<file path="config.mk">
export PLATFORM = ihp-sg13g2
export DESIGN_NAME = exception_sequencer
export DESIGN_NICKNAME = d
export VERILOG_FILES = /design/src/rtl/coprocessor0_params.sv /design/src/rtl/exception_sequencer.sv
export SDC_FILE = /design/constraint.sdc
export NUM_CORES = 1
export LEC_CHECK = 0
export BUFFER_PORTS_ARGS = -buffer_cell sg13g2_buf_2
export CORE_ASPECT_RATIO = 0.6
export CORE_MARGIN = 22
export CORE_UTILIZATION = 32
export DETAILED_ROUTE_END_ITERATION = 6
export GPL_TIMING_DRIVEN = 0
export HOLD_SLACK_MARGIN = 0.05
export PLACE_DENSITY = 0.61
export REMOVE_ABC_BUFFERS = 1
export SETUP_SLACK_MARGIN = 0.1
export SLEW_MARGIN = 20
export SYNTH_ARGS = -nofsm -noshare
export SYNTH_HDL_FRONTEND = slang
export SYNTH_SLANG_ARGS = --single-unit
</file>
<file path="constraint.sdc">
create_clock -name clock -period 2.3 [get_ports clock]
set_input_delay 0.23 -clock clock [delete_from_list [all_inputs] [get_ports clock]]
set_output_delay 0.23 -clock clock [all_outputs]
set_load 0.02 [all_outputs]
</file>
<file path="src/rtl/coprocessor0_params.sv">
// Shared CP0 definitions for the exception path.
//   exc_code_e    : architectural ExcCode values used by the sequencer
//   event_kind_e  : kind of CP0 update command (none / exception / ERET)
//   cp0_event_t   : latched event record driven onto the CP0 update command
//   has_bad_vaddr : true for address-error codes that carry a BadVAddr
package coprocessor0_params;

   typedef enum logic [4:0] {
      ExcInt  = 5'd0,
      ExcAdel = 5'd4,
      ExcAdes = 5'd5,
      ExcSys  = 5'd8,
      ExcBp   = 5'd9,
      ExcRi   = 5'd10,
      ExcOv   = 5'd12
   } exc_code_e;

   typedef enum logic [1:0] {
      EvNone = 2'd0,
      EvExc  = 2'd1,
      EvEret = 2'd2
   } event_kind_e;

   typedef struct packed {
      event_kind_e kind;
      logic [4:0]  exc_code;
      logic        bd;
      logic [31:0] epc;
      logic [31:0] bad_vaddr;
   } cp0_event_t;

   function automatic logic has_bad_vaddr(input logic [4:0] code);
      return (code == 5'(ExcAdel)) || (code == 5'(ExcAdes));
   endfunction

endpackage

</file>
<file path="src/rtl/exception_sequencer.sv">
// Exception / interrupt / ERET sequencer sitting behind the WB stage.
// On a committing instruction that raises an event it flushes the pipe in the
// same cycle, issues a one-cycle CP0 update command, then holds a fetch
// redirect until fetch accepts it.
// Ports:
//   clock, reset              : clock, synchronous active-high reset
//   wb_*                      : committing instruction and its exception info
//   cp0_status_*, cp0_cause_ip, cp0_epc : current CP0 state
//   cp0_event_*               : CP0 update command (valid for one cycle)
//   flush, wb_stall           : pipeline control
//   redirect_valid/pc/ready   : fetch-redirect handshake
module exception_sequencer
   import coprocessor0_params::*;
#(
   parameter logic [31:0] EXCEPTION_ENTRY = 32'hbfc00380
) (
   input  logic        clock,
   input  logic        reset,
   input  logic        wb_valid,
   input  logic [31:0] wb_pc,
   input  logic        wb_in_delay_slot,
   input  logic        wb_exception,
   input  logic [4:0]  wb_exc_code,
   input  logic [31:0] wb_bad_vaddr,
   input  logic        wb_eret,
   input  logic        cp0_status_ie,
   input  logic        cp0_status_exl,
   input  logic [7:0]  cp0_status_im,
   input  logic [7:0]  cp0_cause_ip,
   input  logic [31:0] cp0_epc,
   output logic        cp0_event_valid,
   output logic [1:0]  cp0_event_kind,
   output logic [4:0]  cp0_event_exc_code,
   output logic        cp0_event_bd,
   output logic [31:0] cp0_event_epc,
   output logic [31:0] cp0_event_bad_vaddr,
   output logic        flush,
   output logic        wb_stall,
   output logic        redirect_valid,
   output logic [31:0] redirect_pc,
   input  logic        redirect_ready
);

   localparam logic [1:0] StIdle     = 2'd0;
   localparam logic [1:0] StWriteCp0 = 2'd1;
   localparam logic [1:0] StRedirect = 2'd2;

   logic [1:0]  state_q, state_d;
   cp0_event_t  ev_q, ev_d;
   logic [31:0] target_q, target_d;
   // Blocks event take for one cycle after reset and after a completed redirect.
   logic        hold_off_q;

   logic        irq_pending;
   logic        take;
   logic [4:0]  exc_code;

   assign irq_pending = (|(cp0_cause_ip & cp0_status_im)) & cp0_status_ie & ~cp0_status_exl;
   assign take        = (state_q == StIdle) & ~hold_off_q & ~reset & wb_valid &
                        (irq_pending | wb_exception | wb_eret);
   assign exc_code    = irq_pending ? 5'(ExcInt) : wb_exc_code;

   always_comb begin
      state_d  = state_q;
      ev_d     = ev_q;
      target_d = target_q;
      case (state_q)
         StIdle: begin
            if (take) begin
               state_d = StWriteCp0;
               if (irq_pending || wb_exception) begin
                  ev_d.kind      = EvExc;
                  ev_d.exc_code  = exc_code;
                  ev_d.bd        = wb_in_delay_slot;
                  // Delay-slot faults restart at the branch.
                  ev_d.epc       = wb_in_delay_slot ? (wb_pc - 32'd4) : wb_pc;
                  ev_d.bad_vaddr = has_bad_vaddr(exc_code) ? wb_bad_vaddr : 32'd0;
                  target_d       = EXCEPTION_ENTRY;
               end else begin
                  ev_d.kind      = EvEret;
                  ev_d.exc_code  = 5'd0;
                  ev_d.bd        = 1'b0;
                  ev_d.epc       = 32'd0;
                  ev_d.bad_vaddr = 32'd0;
                  target_d       = cp0_epc;
               end
            end
         end
         StWriteCp0: state_d = StRedirect;
         StRedirect: if (redirect_ready) state_d = StIdle;
         default:    state_d = StIdle;
      endcase
   end

   always_ff @(posedge clock) begin
      if (reset) begin
         state_q    <= StIdle;
         ev_q       <= '0;
         target_q   <= 32'd0;
         hold_off_q <= 1'b1;
      end else begin
         state_q    <= state_d;
         ev_q       <= ev_d;
         target_q   <= target_d;
         hold_off_q <= (state_q == StRedirect) & redirect_ready;
      end
   end

   // Outputs are gated by reset so a mid-sequence reset silences them at once.
   always_comb begin
      flush           = take;
      wb_stall        = ~reset & (state_q != StIdle);
      cp0_event_valid = ~reset & (state_q == StWriteCp0);
      redirect_valid  = ~reset & (state_q == StRedirect);

      cp0_event_kind      = 2'd0;
      cp0_event_exc_code  = 5'd0;
      cp0_event_bd        = 1'b0;
      cp0_event_epc       = 32'd0;
      cp0_event_bad_vaddr = 32'd0;
      if (cp0_event_valid) begin
         cp0_event_kind      = ev_q.kind;
         cp0_event_exc_code  = ev_q.exc_code;
         cp0_event_bd        = ev_q.bd;
         cp0_event_epc       = ev_q.epc;
         cp0_event_bad_vaddr = ev_q.bad_vaddr;
      end
      redirect_pc = redirect_valid ? target_q : 32'd0;
   end

endmodule

</file>
==> flow_metrics.env, run 1 <==
export IMPL_worstPathBufferInverterCount=9
export IMPL_port_buffer_count=233
export IMPL_failed_checks="fanout limit"
export IMPL_reg2reg_to="ev_q[13]"
export IMPL_final_setup_worst_slack_ps=266
export IMPL_drt_pass1_iterations=4
export IMPL_tritoncts_num_sinks=107
export IMPL_via_count_of_the_first_global_routing_pass=6693
export IMPL_syn_area_um2=11000
export IMPL_finalHoldViolCount=0
export IMPL_static_leakage_power_nw=1220
export IMPL_avgViaCountPerCell=5.56
export IMPL_critPathMaxStageDelay_ps=180
export IMPL_clock_fmax_mhz=492
export IMPL_wl_metal4_um=178
export IMPL_signed_area_change_from_the_synthesized_netlist_to_the_final_layout_pct=34.1
export IMPL_drc_errors=0
export IMPL_std_cell_rows=37
export IMPL_drt_iter0_drc=288
export IMPL_worstRegToRegCells=8
export IMPL_final_weighted_congestion_of_routability_driven_global_placement=0.579
export IMPL_final_layout_size_suffix_gt1_share_pct=23.8
export IMPL_r2r_slack_ps=600
export IMPL_ctsResizeCount=7
export IMPL_root_buffer="buf_8"
export IMPL_min_path_type="primary input to flip-flop"
export IMPL_setup_tns_ps=0
export IMPL_post_synth_main_area_contributors="dfrbpq_1, nand3_1, and2_1"
export IMPL_synth_largest_area_cell="dfrbpq_1"
export IMPL_grt_start_max_net_pins=17
export IMPL_syn_mean_instance_area_um2=15.1
export IMPL_data_arrival_time_of_the_worst_path_ps=1800
export IMPL_post_synth_num_cell_types=31
export IMPL_cp_common_cell="buf_2"
export IMPL_pre_cts_slack_ps=-210
export IMPL_diodes=0
export IMPL_drv_cap=0
export IMPL_critPathLaunchType="primary input"
export IMPL_cp_end_kind="output port"
export IMPL_routedLengthmetal2_mm=17.4
export IMPL_clock_path_buffers=2
export IMPL_detail_route_antenna_nets=0
export IMPL_metal3RoutedLength_mm=15.8
export IMPL_reg2reg_from="state_q[0]"
export IMPL_yosysSeqAreaShare_pct=47.6
export IMPL_synth_cells=729
export IMPL_initial_core_util_pct=33.0
export IMPL_crit_type="primary input to output port"
export IMPL_crit_path_cell_trace="buf_2, buf_1, buf_1, buf_2, nor2_2, and4_1, a21o_1, buf_2, buf_4, nor2_1, buf_1, inv_1, buf_2"
export IMPL_worstHoldPathCells=3
export IMPL_power_per_cell_area_nw_per_um2=308
export IMPL_wire_length_per_cell_after_detailed_routing_um=29.9
export IMPL_postPlaceCellArea_um2=14000
export IMPL_layout_nets=1236
export IMPL_yosys_cell_count_top_type="nand3_1"
export IMPL_ir_drop_uv=3260
export IMPL_hold_buffers=0
export IMPL_hp_start="wb_pc[1]"
export IMPL_ios=234
export IMPL_drv_fanout=1
export IMPL_clock_skew_ps=8.22
export IMPL_period_minus_slack_ps=2030
export IMPL_gr_total_overflow=0
export IMPL_critical_path_top_delay_family="buffers and inverters"
export IMPL_die_height_um=188
export IMPL_tap_cell_count=0
export IMPL_numCtsBuffers=17
export IMPL_final_setup_viol_count=0
export IMPL_grt_pass1_wl_mm=49.4
export IMPL_final_period_utilization_pct=88.4
export IMPL_synth_top_area_share_pct=47.6
export IMPL_grt_antenna_before_repair=0
export IMPL_hold_path_endpoint="ev_q[33]"
export IMPL_htree_levels=4
export IMPL_vias=6183
export IMPL_postLayoutCellArea_um2=14800
export IMPL_cp_required_ps=2070
export IMPL_slowest_cell_on_the_critical_path="and4_1"
export IMPL_worst_setup_hold_path_clk_slew_ps=30
export IMPL_routed_wirelength_mm=33.3
export IMPL_rsz0062_at_grt="false"
export IMPL_placeableCoreArea_um2=33400
export IMPL_post_dp_hpwl_mm=27.2
export IMPL_tritoncts="built"
export IMPL_worst_pin_slew_ps=453
export IMPL_status="finished with violations"
export IMPL_horizontal_die_dimension_um=284
export IMPL_synth_flop_cell="dfrbpq_1"
export IMPL_synth_seq_cells=107
export IMPL_cts_setup_buffers=0
export IMPL_fp_dieArea_um2=53200
export IMPL_final_max_slew_violation_count=0
export IMPL_gr_usage_all_layers_pct=8.08
export IMPL_ys_top_cells_by_count="nand3_1, and2_1, dfrbpq_1, a21oi_1, buf_1"
export IMPL_critPathMaxFanout=8
export IMPL_worst_skew_pair_late_latency_ps=300
export IMPL_ys_warnings_count=1
export IMPL_maxSlewHeadroom_pct=81.9
[worst max path at each step]
stage                     start  endpoint  slack (ps)  cells after the start
2_1_floorplan  cp0_status_im[3]  ev_q[53]        -920                      4
3_3_place_gp              reset  ev_q[54]       -3830                      6
3_5_place_dp              reset  ev_q[19]        -210                     13
4_1_cts                   reset     flush         100                     12
5_1_grt                   reset     flush         110                     13
6_report                  reset     flush         270                     13
[worst register-to-register path, stage delays in order (launching register included)]
cell,delay (ps)
dfrbpq_1,190
nor2_1,130
nand3_1,240
nor4_2,190
buf_1,170
buf_1,210
buf_1,230
nand3_1,120
a21oi_1,90
[placed cells by master, fill, tap and decap left out]
cell type  netlist  routed
nor3_1          21      21
nor2_1          16      15
nand2b_1         4       4
or3_1            5       5
nor2_2           1       2
nor4_2           1       1
buf_1           52      86
buf_4            1       1
a221oi_1        19      19
and4_1           4       4
tiehi            1     107
nor3_2           1       1
xor2_1           7       7
buf_8            4       1
xnor2_1          8       8
nor2b_1          6       6
or2_1            6       6
o21ai_1         22      22
nand4_1         17      17
a21oi_1         91      91
dfrbpq_1       107     107
inv_1           36      41
buf_16           0      16
nand2_1         17      17
or4_1            5       5
nor4_1          12      12
and3_1           2       2
buf_2           17     243
a21o_1           4       4
nand3_1        124     124
and2_1         114     114
a22oi_1          4       4
[report_power, final]
part / switching [mW] / internal [mW] / total [mW]
clock: 0.594 / 1.05 / 1.64
sequential: 0.0146 / 2.58 / 2.60
combinational: 0.191 / 0.119 / 0.310
total: 0.800 / 3.75 / 4.55
[routing by layer]
layer / vias to the layer above / part of all wire (%) / GRT usage [%]
Metal1: 3270 / - / -
Metal2: 2866 / 52 / 18.5
Metal3: 47 / 47 / 14.2
Metal4: 0 / 0.53 / 0.0241
Metal5: - / 0 / 0
[cell type report]
class | count | area (um^2)
clock buffers | 17 | 749
clock inverters | 5 | 27.2
fillers | 2124 | 18700
inverters | 36 | 196
multi-input cells | 511 | 4940
flip-flops and latches | 107 | 5240
tie cells | 107 | 777
repair buffers | 330 | 2840
[metrics by stage]
stage | power [mW] | hold WS, ps | util (%) | std cells
final | 4.55 | 99.8 | 44.2 | 1113
after global routing | 4.69 | 82.0 | 44.2 | 1113
after CTS | 4.58 | 74.7 | 44.1 | 1113
after detailed placement | 2.93 | 281 | 41.8 | 1092
after global placement | 2.90 | 277 | 39.7 | 994
after floorplan | 2.74 | 268 | - | 761
[registers in the layout, indices dropped and copies added, names as in the netlist]
| name | count |
|---|---|
| target_q | 32 |
| hold_off_q | 1 |
| state_q | 2 |
| ev_q | 72 |
[logic make-up after synthesis]
kind of cell / count (synthesis) / share of synthesized area, %
AOI/OAI and AO/OA: 140 / 12.7
xor gates and xnor gates: 15 / 1.98
buffers and inverters: 110 / 7.59
DFF: 107 / 47.6
other: 1 / 0.0659
and+or+nand+nor: 356 / 30.1
Note: power is estimated with default switching activity, not from simulation.
==> run 2: changes to the inputs <==
==> constraint.sdc (replaced) <==
create_clock -name clock -period 2.3 [get_ports clock]
set_input_delay 0.115 -clock clock [delete_from_list [all_inputs] [get_ports clock]]
set_output_delay 0.115 -clock clock [all_outputs]
set_load 0.02 [all_outputs]
==> run 2 against run 1 <==
The flow still finishes with violations (fanout limit). Utilization up 3.5 points. Combinational power up 25%. Via count up 4.3%. Hold slack worse by 27 ps. Sequential share of layout area down 2.6 points. Largest cell class unchanged.
==> flow_metrics.env, run 2 (synthesized netlist as in run 1, its figures left out) <==
export IMPL_drt_pass1_iterations=4
export IMPL_layout_commonest_cell="buf_2"
export IMPL_clock_skew_ps=8.76
export IMPL_grt_pass1_wl_mm=51.0
export IMPL_routed_wirelength_mm=34.2
export IMPL_diodes=0
export IMPL_vias=6451
export IMPL_finalHoldViolCount=0
export IMPL_setup_tns_ps=0
export IMPL_final_layout_size_suffix_gt1_share_pct=21.5
export IMPL_critPathMaxStageDelay_ps=240
export IMPL_gr_total_overflow=0
export IMPL_grt_metal2_usage_pct=19.4
export IMPL_tritoncts="built"
export IMPL_horizontal_die_dimension_um=284
export IMPL_final_period_utilization_pct=85.6
export IMPL_drv_cap=0
export IMPL_tritoncts_num_sinks=107
export IMPL_critPathLaunchType="primary input"
export IMPL_cts_setup_buffers=0
export IMPL_critPathMaxFanout=8
export IMPL_detail_route_antenna_nets=0
export IMPL_whs_ps=73.2
export IMPL_die_height_um=188
export IMPL_post_dp_hpwl_mm=27.2
export IMPL_slowest_cell_on_the_critical_path="buf_1"
export IMPL_cp_common_cell="buf_1"
export IMPL_wire_length_per_cell_after_detailed_routing_um=28.8
export IMPL_grt_busiest_layer="Metal2"
export IMPL_ir_drop_uv=3730
export IMPL_cp_required_ps=2180
export IMPL_largest_register="ev_q"
export IMPL_drt_iter0_drc=296
export IMPL_worst_skew_pair_late_latency_ps=300
export IMPL_grt_antenna_before_repair=0
export IMPL_clock_path_buffers=2
export IMPL_drv_fanout=1
export IMPL_cp_end_kind="output port"
export IMPL_grt_start_max_net_pins=17
export IMPL_final_setup_viol_count=0
export IMPL_postLayoutCellArea_um2=15900
export IMPL_port_buffer_count=233
export IMPL_root_buffer="buf_8"
export IMPL_numCtsBuffers=17
export IMPL_status="finished with violations"
export IMPL_final_setup_worst_slack_ps=330
export IMPL_fp_dieArea_um2=53200
export IMPL_worst_setup_hold_path_clk_slew_ps=30
export IMPL_crit_type="primary input to output port"
export IMPL_largestRegisters="ev_q: 72 flops, target_q: 32 flops, state_q: 2 flops"
export IMPL_worst_pin_slew_ps=442
export IMPL_std_cell_rows=37
export IMPL_via_count_of_the_first_global_routing_pass=6966
export IMPL_period_minus_slack_ps=1970
export IMPL_metal4_track_demand_over_resource_pct=0.0241
export IMPL_data_arrival_time_of_the_worst_path_ps=1850
export IMPL_failed_checks="fanout limit"
export IMPL_crit_path_cell_trace="buf_2, buf_1, buf_1, buf_1, nor2_2, nand3_1, nor2_1, buf_1, nor2_1, buf_1, inv_1, buf_2"
export IMPL_min_path_type="primary input to flip-flop"
export IMPL_grt_util_metal3_pct=14.3
export IMPL_layout_nets=1309
export IMPL_postPlaceCellArea_um2=14000
export IMPL_htree_levels=4
export IMPL_clock_fmax_mhz=508
export IMPL_power_per_cell_area_nw_per_um2=290
export IMPL_static_leakage_power_nw=1180
export IMPL_gr_usage_all_layers_pct=8.33
export IMPL_rsz0062_at_grt="false"
export IMPL_ios=234
export IMPL_placeableCoreArea_um2=33400
export IMPL_pre_cts_slack_ps=-95.4
export IMPL_tap_cell_count=0
export IMPL_commonest_cells_after_routing_fill_and_taps_aside="buf_2, nand3_1, and2_1, dfrbpq_1, tiehi"
export IMPL_maxSlewHeadroom_pct=82.4
export IMPL_drc_errors=0
export IMPL_signed_area_change_from_the_synthesized_netlist_to_the_final_layout_pct=44.6
export IMPL_final_max_slew_violation_count=0
export IMPL_avgViaCountPerCell=5.44
export IMPL_largest_reg_flops=72
export IMPL_initial_core_util_pct=33.0
export IMPL_final_weighted_congestion_of_routability_driven_global_placement=0.579
## run 2: cell types whose count changed in the layout (fill, tap and decap cells not counted)
cell           previous run  this run
buf_1                    86        95
buf_2                   243       235
buf_4                     1         0
dlygate4sd3_1             0        73
nor2_1                   15        16
nor2_2                    2         1
## run 2: area by class of cell
class                   count  area [um^2]
clock buffers              17          749
clock inverters             5         27.2
fillers                  2044        17500
inverters                  36          196
multi-input cells         511         4930
flip-flops and latches    107         5240
tie cells                 107          777
repair buffers            403         4010
## run 2: worst paths after layout
kind | endpoint | startpoint | depth (start not counted) | slack (ps)
setup / recovery | flush | reset | 12 | 330
hold / removal | ev_q[60] | wb_pc[28] | 3 | 70
setup reg to reg | ev_q[13] | state_q[0] | 8 | 610
hold reg to reg | ev_q[59] | ev_q[59] | 2 | 290
## run 2: per-layer routing
metal   up-vias  wire length, um
Metal2     2947            17900
Metal3       80            16000
Metal5        -               34
Metal1     3414                -
Metal4       10              287
## run 2: power by group
part           internal (mW)  total (mW)  switching (mW)
Clock                   1.05        1.64           0.594
Combinational          0.184       0.387           0.203
Sequential              2.58        2.60          0.0147
## run 2: what timing repair did
| item | 4_1_cts | 5_1_grt |
|---|---|---|
| resized for setup | 2 | 0 |
| cloned | 0 | 0 |
| hold endpoints to repair | 72 | 2 |
| pin swaps | 0 | 0 |
| hold buffers | 71 | 2 |
| endpoints found under the setup margin | 9 | 51 |
## run 2: metrics by stage
stage | power, mW | util, % | cells
finish | 4.63 | 47.7 | 1186
global route | 4.77 | 47.7 | 1186
CTS | 4.65 | 47.6 | 1185
detailed placement | 2.93 | 41.8 | 1092
global placement | 2.90 | 39.7 | 994
floorplan | 2.74 | - | 761
## run 2: worst max-delay path: cells and delay by family
kind                   cells  cell delay [ps]
buffers and inverters      8             1090
and+or+nand+nor            4              640
==> run 3: changes to the inputs <==
PLACE_DENSITY = 0.55   (was 0.61)
==> run 3 against run 2 <==
The run still ends with fanout limit unresolved. Non-clock buffer count increased by 8. Sequential cell count is the same. Critical path depth up 2. Worst setup slack better by 5.9 ps. Sequential share of layout area decreased by 0.15 points. Global-route usage increased by 0.11 points. Combinational power rose by 2%. Cell area rose by 0.44%. Via count increased by 0.50%. Register-to-register slack about the same. Clock-buffer cell count stayed put. Die area stayed put. Critical path type unchanged.
==> flow_metrics.env, run 3 (synthesized netlist as in run 1, its figures left out) <==
export IMPL_drv_cap=0
export IMPL_ir_drop_uv=4980
export IMPL_avgViaCountPerCell=5.43
export IMPL_maxSlewHeadroom_pct=81.8
export IMPL_post_dp_hpwl_mm=27.5
export IMPL_drv_fanout=1
export IMPL_drt_iter0_drc=245
export IMPL_worst_setup_hold_path_clk_slew_ps=30
export IMPL_critical_path_top_delay_family="buffers and inverters"
export IMPL_die_height_um=188
export IMPL_largest_register="ev_q"
export IMPL_worst_pin_slew_ps=456
export IMPL_cp_required_ps=2180
export IMPL_final_setup_viol_count=0
export IMPL_final_max_slew_violation_count=0
export IMPL_std_cell_rows=37
export IMPL_grt_antenna_before_repair=0
export IMPL_gr_usage_all_layers_pct=8.44
export IMPL_critPathMaxFanout=8
export IMPL_final_setup_worst_slack_ps=336
export IMPL_critPathMaxStageDelay_ps=220
export IMPL_routedLengthmetal2_mm=17.9
export IMPL_vias=6483
export IMPL_finalHoldViolCount=0
export IMPL_layout_commonest_cell="buf_2"
export IMPL_worst_skew_pair_late_latency_ps=300
export IMPL_detail_route_antenna_nets=0
export IMPL_horizontal_die_dimension_um=284
export IMPL_layout_nets=1317
export IMPL_clock_path_buffers=2
export IMPL_setup_tns_ps=0
export IMPL_grt_pass1_wl_mm=51.4
export IMPL_cp_common_cell="buf_1"
export IMPL_final_core_util_pct=47.9
export IMPL_rsz0062_at_grt="false"
export IMPL_routed_wirelength_mm=34.6
export IMPL_tap_cell_count=0
export IMPL_wire_length_per_cell_after_detailed_routing_um=29.0
export IMPL_clock_skew_ps=6.39
export IMPL_slowest_cell_on_the_critical_path="buf_1"
export IMPL_whs_ps=69.5
export IMPL_static_leakage_power_nw=1170
export IMPL_ctsResizeCount=0
export IMPL_clock_fmax_mhz=509
export IMPL_worstPathBufferInverterCount=10
export IMPL_min_path_type="primary input to flip-flop"
export IMPL_placeableCoreArea_um2=33400
export IMPL_post_place_cells=1095
export IMPL_root_buffer="buf_8"
export IMPL_grt_start_max_net_pins=17
export IMPL_stdcell_count=1194
export IMPL_tritoncts="built"
export IMPL_drt_pass1_iterations=5
export IMPL_tritoncts_num_sinks=107
export IMPL_postPlaceCellArea_um2=14000
export IMPL_power_per_cell_area_nw_per_um2=288
export IMPL_final_weighted_congestion_of_routability_driven_global_placement=0.579
export IMPL_gr_total_overflow=0
export IMPL_period_minus_slack_ps=1960
export IMPL_metal3RoutedLength_mm=16.2
export IMPL_final_layout_size_suffix_gt1_share_pct=21.3
export IMPL_failed_checks="fanout limit"
export IMPL_htree_levels=4
export IMPL_wl_metal4_um=431
export IMPL_diodes=0
export IMPL_fp_dieArea_um2=53200
export IMPL_initial_core_util_pct=33.0
export IMPL_signed_area_change_from_the_synthesized_netlist_to_the_final_layout_pct=45.3
export IMPL_crit_type="primary input to output port"
export IMPL_commonest_cells_after_routing_fill_and_taps_aside="buf_2, nand3_1, and2_1, dfrbpq_1, tiehi"
export IMPL_critPathLaunchType="primary input"
export IMPL_drc_errors=0
export IMPL_crit_path_cell_trace="buf_2, buf_1, buf_1, buf_1, nor2_2, nand3_1, buf_4, nor2_1, buf_1, buf_1, nor2_1, buf_1, inv_1, buf_2"
export IMPL_ios=234
export IMPL_numCtsBuffers=17
export IMPL_final_period_utilization_pct=85.4
export IMPL_postLayoutCellArea_um2=16000
export IMPL_largestRegisters="ev_q: 72 flops, target_q: 32 flops, state_q: 2 flops"
export IMPL_port_buffer_count=233
export IMPL_post_layout_total_power_mw=4.61
export IMPL_status="finished with violations"
export IMPL_pre_cts_slack_ps=42.3
export IMPL_largest_reg_flops=72
export IMPL_data_arrival_time_of_the_worst_path_ps=1850
export IMPL_via_count_of_the_first_global_routing_pass=7009
export IMPL_cp_end_kind="output port"
==> run 3: changes by cell type in the layout (fill, tap and decap cells not counted) <==
cell,change
buf_2,-2
dlygate4sd3_1,+1
buf_4,+1
buf_1,+8
==> run 3: report_power, final <==
part	internal (mW)	switching (mW)	total (mW)
sequential	2.58	0.0149	2.60
clock	1.05	0.571	1.62
combinational	0.186	0.208	0.394
total	3.82	0.794	4.61
==> run 3: cell type report <==
cell class,instances,area (um^2)
tie cells,107,777
fillers,2071,17400
flip-flops and latches,107,5240
inverters,36,196
clock inverters,5,27.2
clock buffers,17,749
multi-input cells,511,4930
repair buffers,411,4080
==> run 3: layer usage <==
layer	up-vias	part of all wire, %	track usage (%)
Metal1	3425	-	-
Metal2	2982	52	19.7
Metal3	74	47	14.5
Metal4	2	1.2	0
Metal5	-	0.0029	0
==> run 3: repair_timing <==
item,4_1_cts,5_1_grt
setup endpoints to repair,0,1
setup buffers,0,3
hold endpoints to repair,75,0
hold buffers,74,0
==> run 3: worst min-delay path, cell delays in order <==
cell and delay (ps):
buf_2 70, o21ai_1 50, a221oi_1 80
==> run 3: worst paths after layout <==
kind / slack (ps) / start / cells after the start / endpoint
worst max register to register: 620 / state_q[0] / 8 / ev_q[71]
worst min register to register: 290 / ev_q[51] / 2 / ev_q[51]
worst min-delay path: 70 / wb_pc[29] / 3 / ev_q[61]
worst max-delay path: 340 / reset / 14 / flush
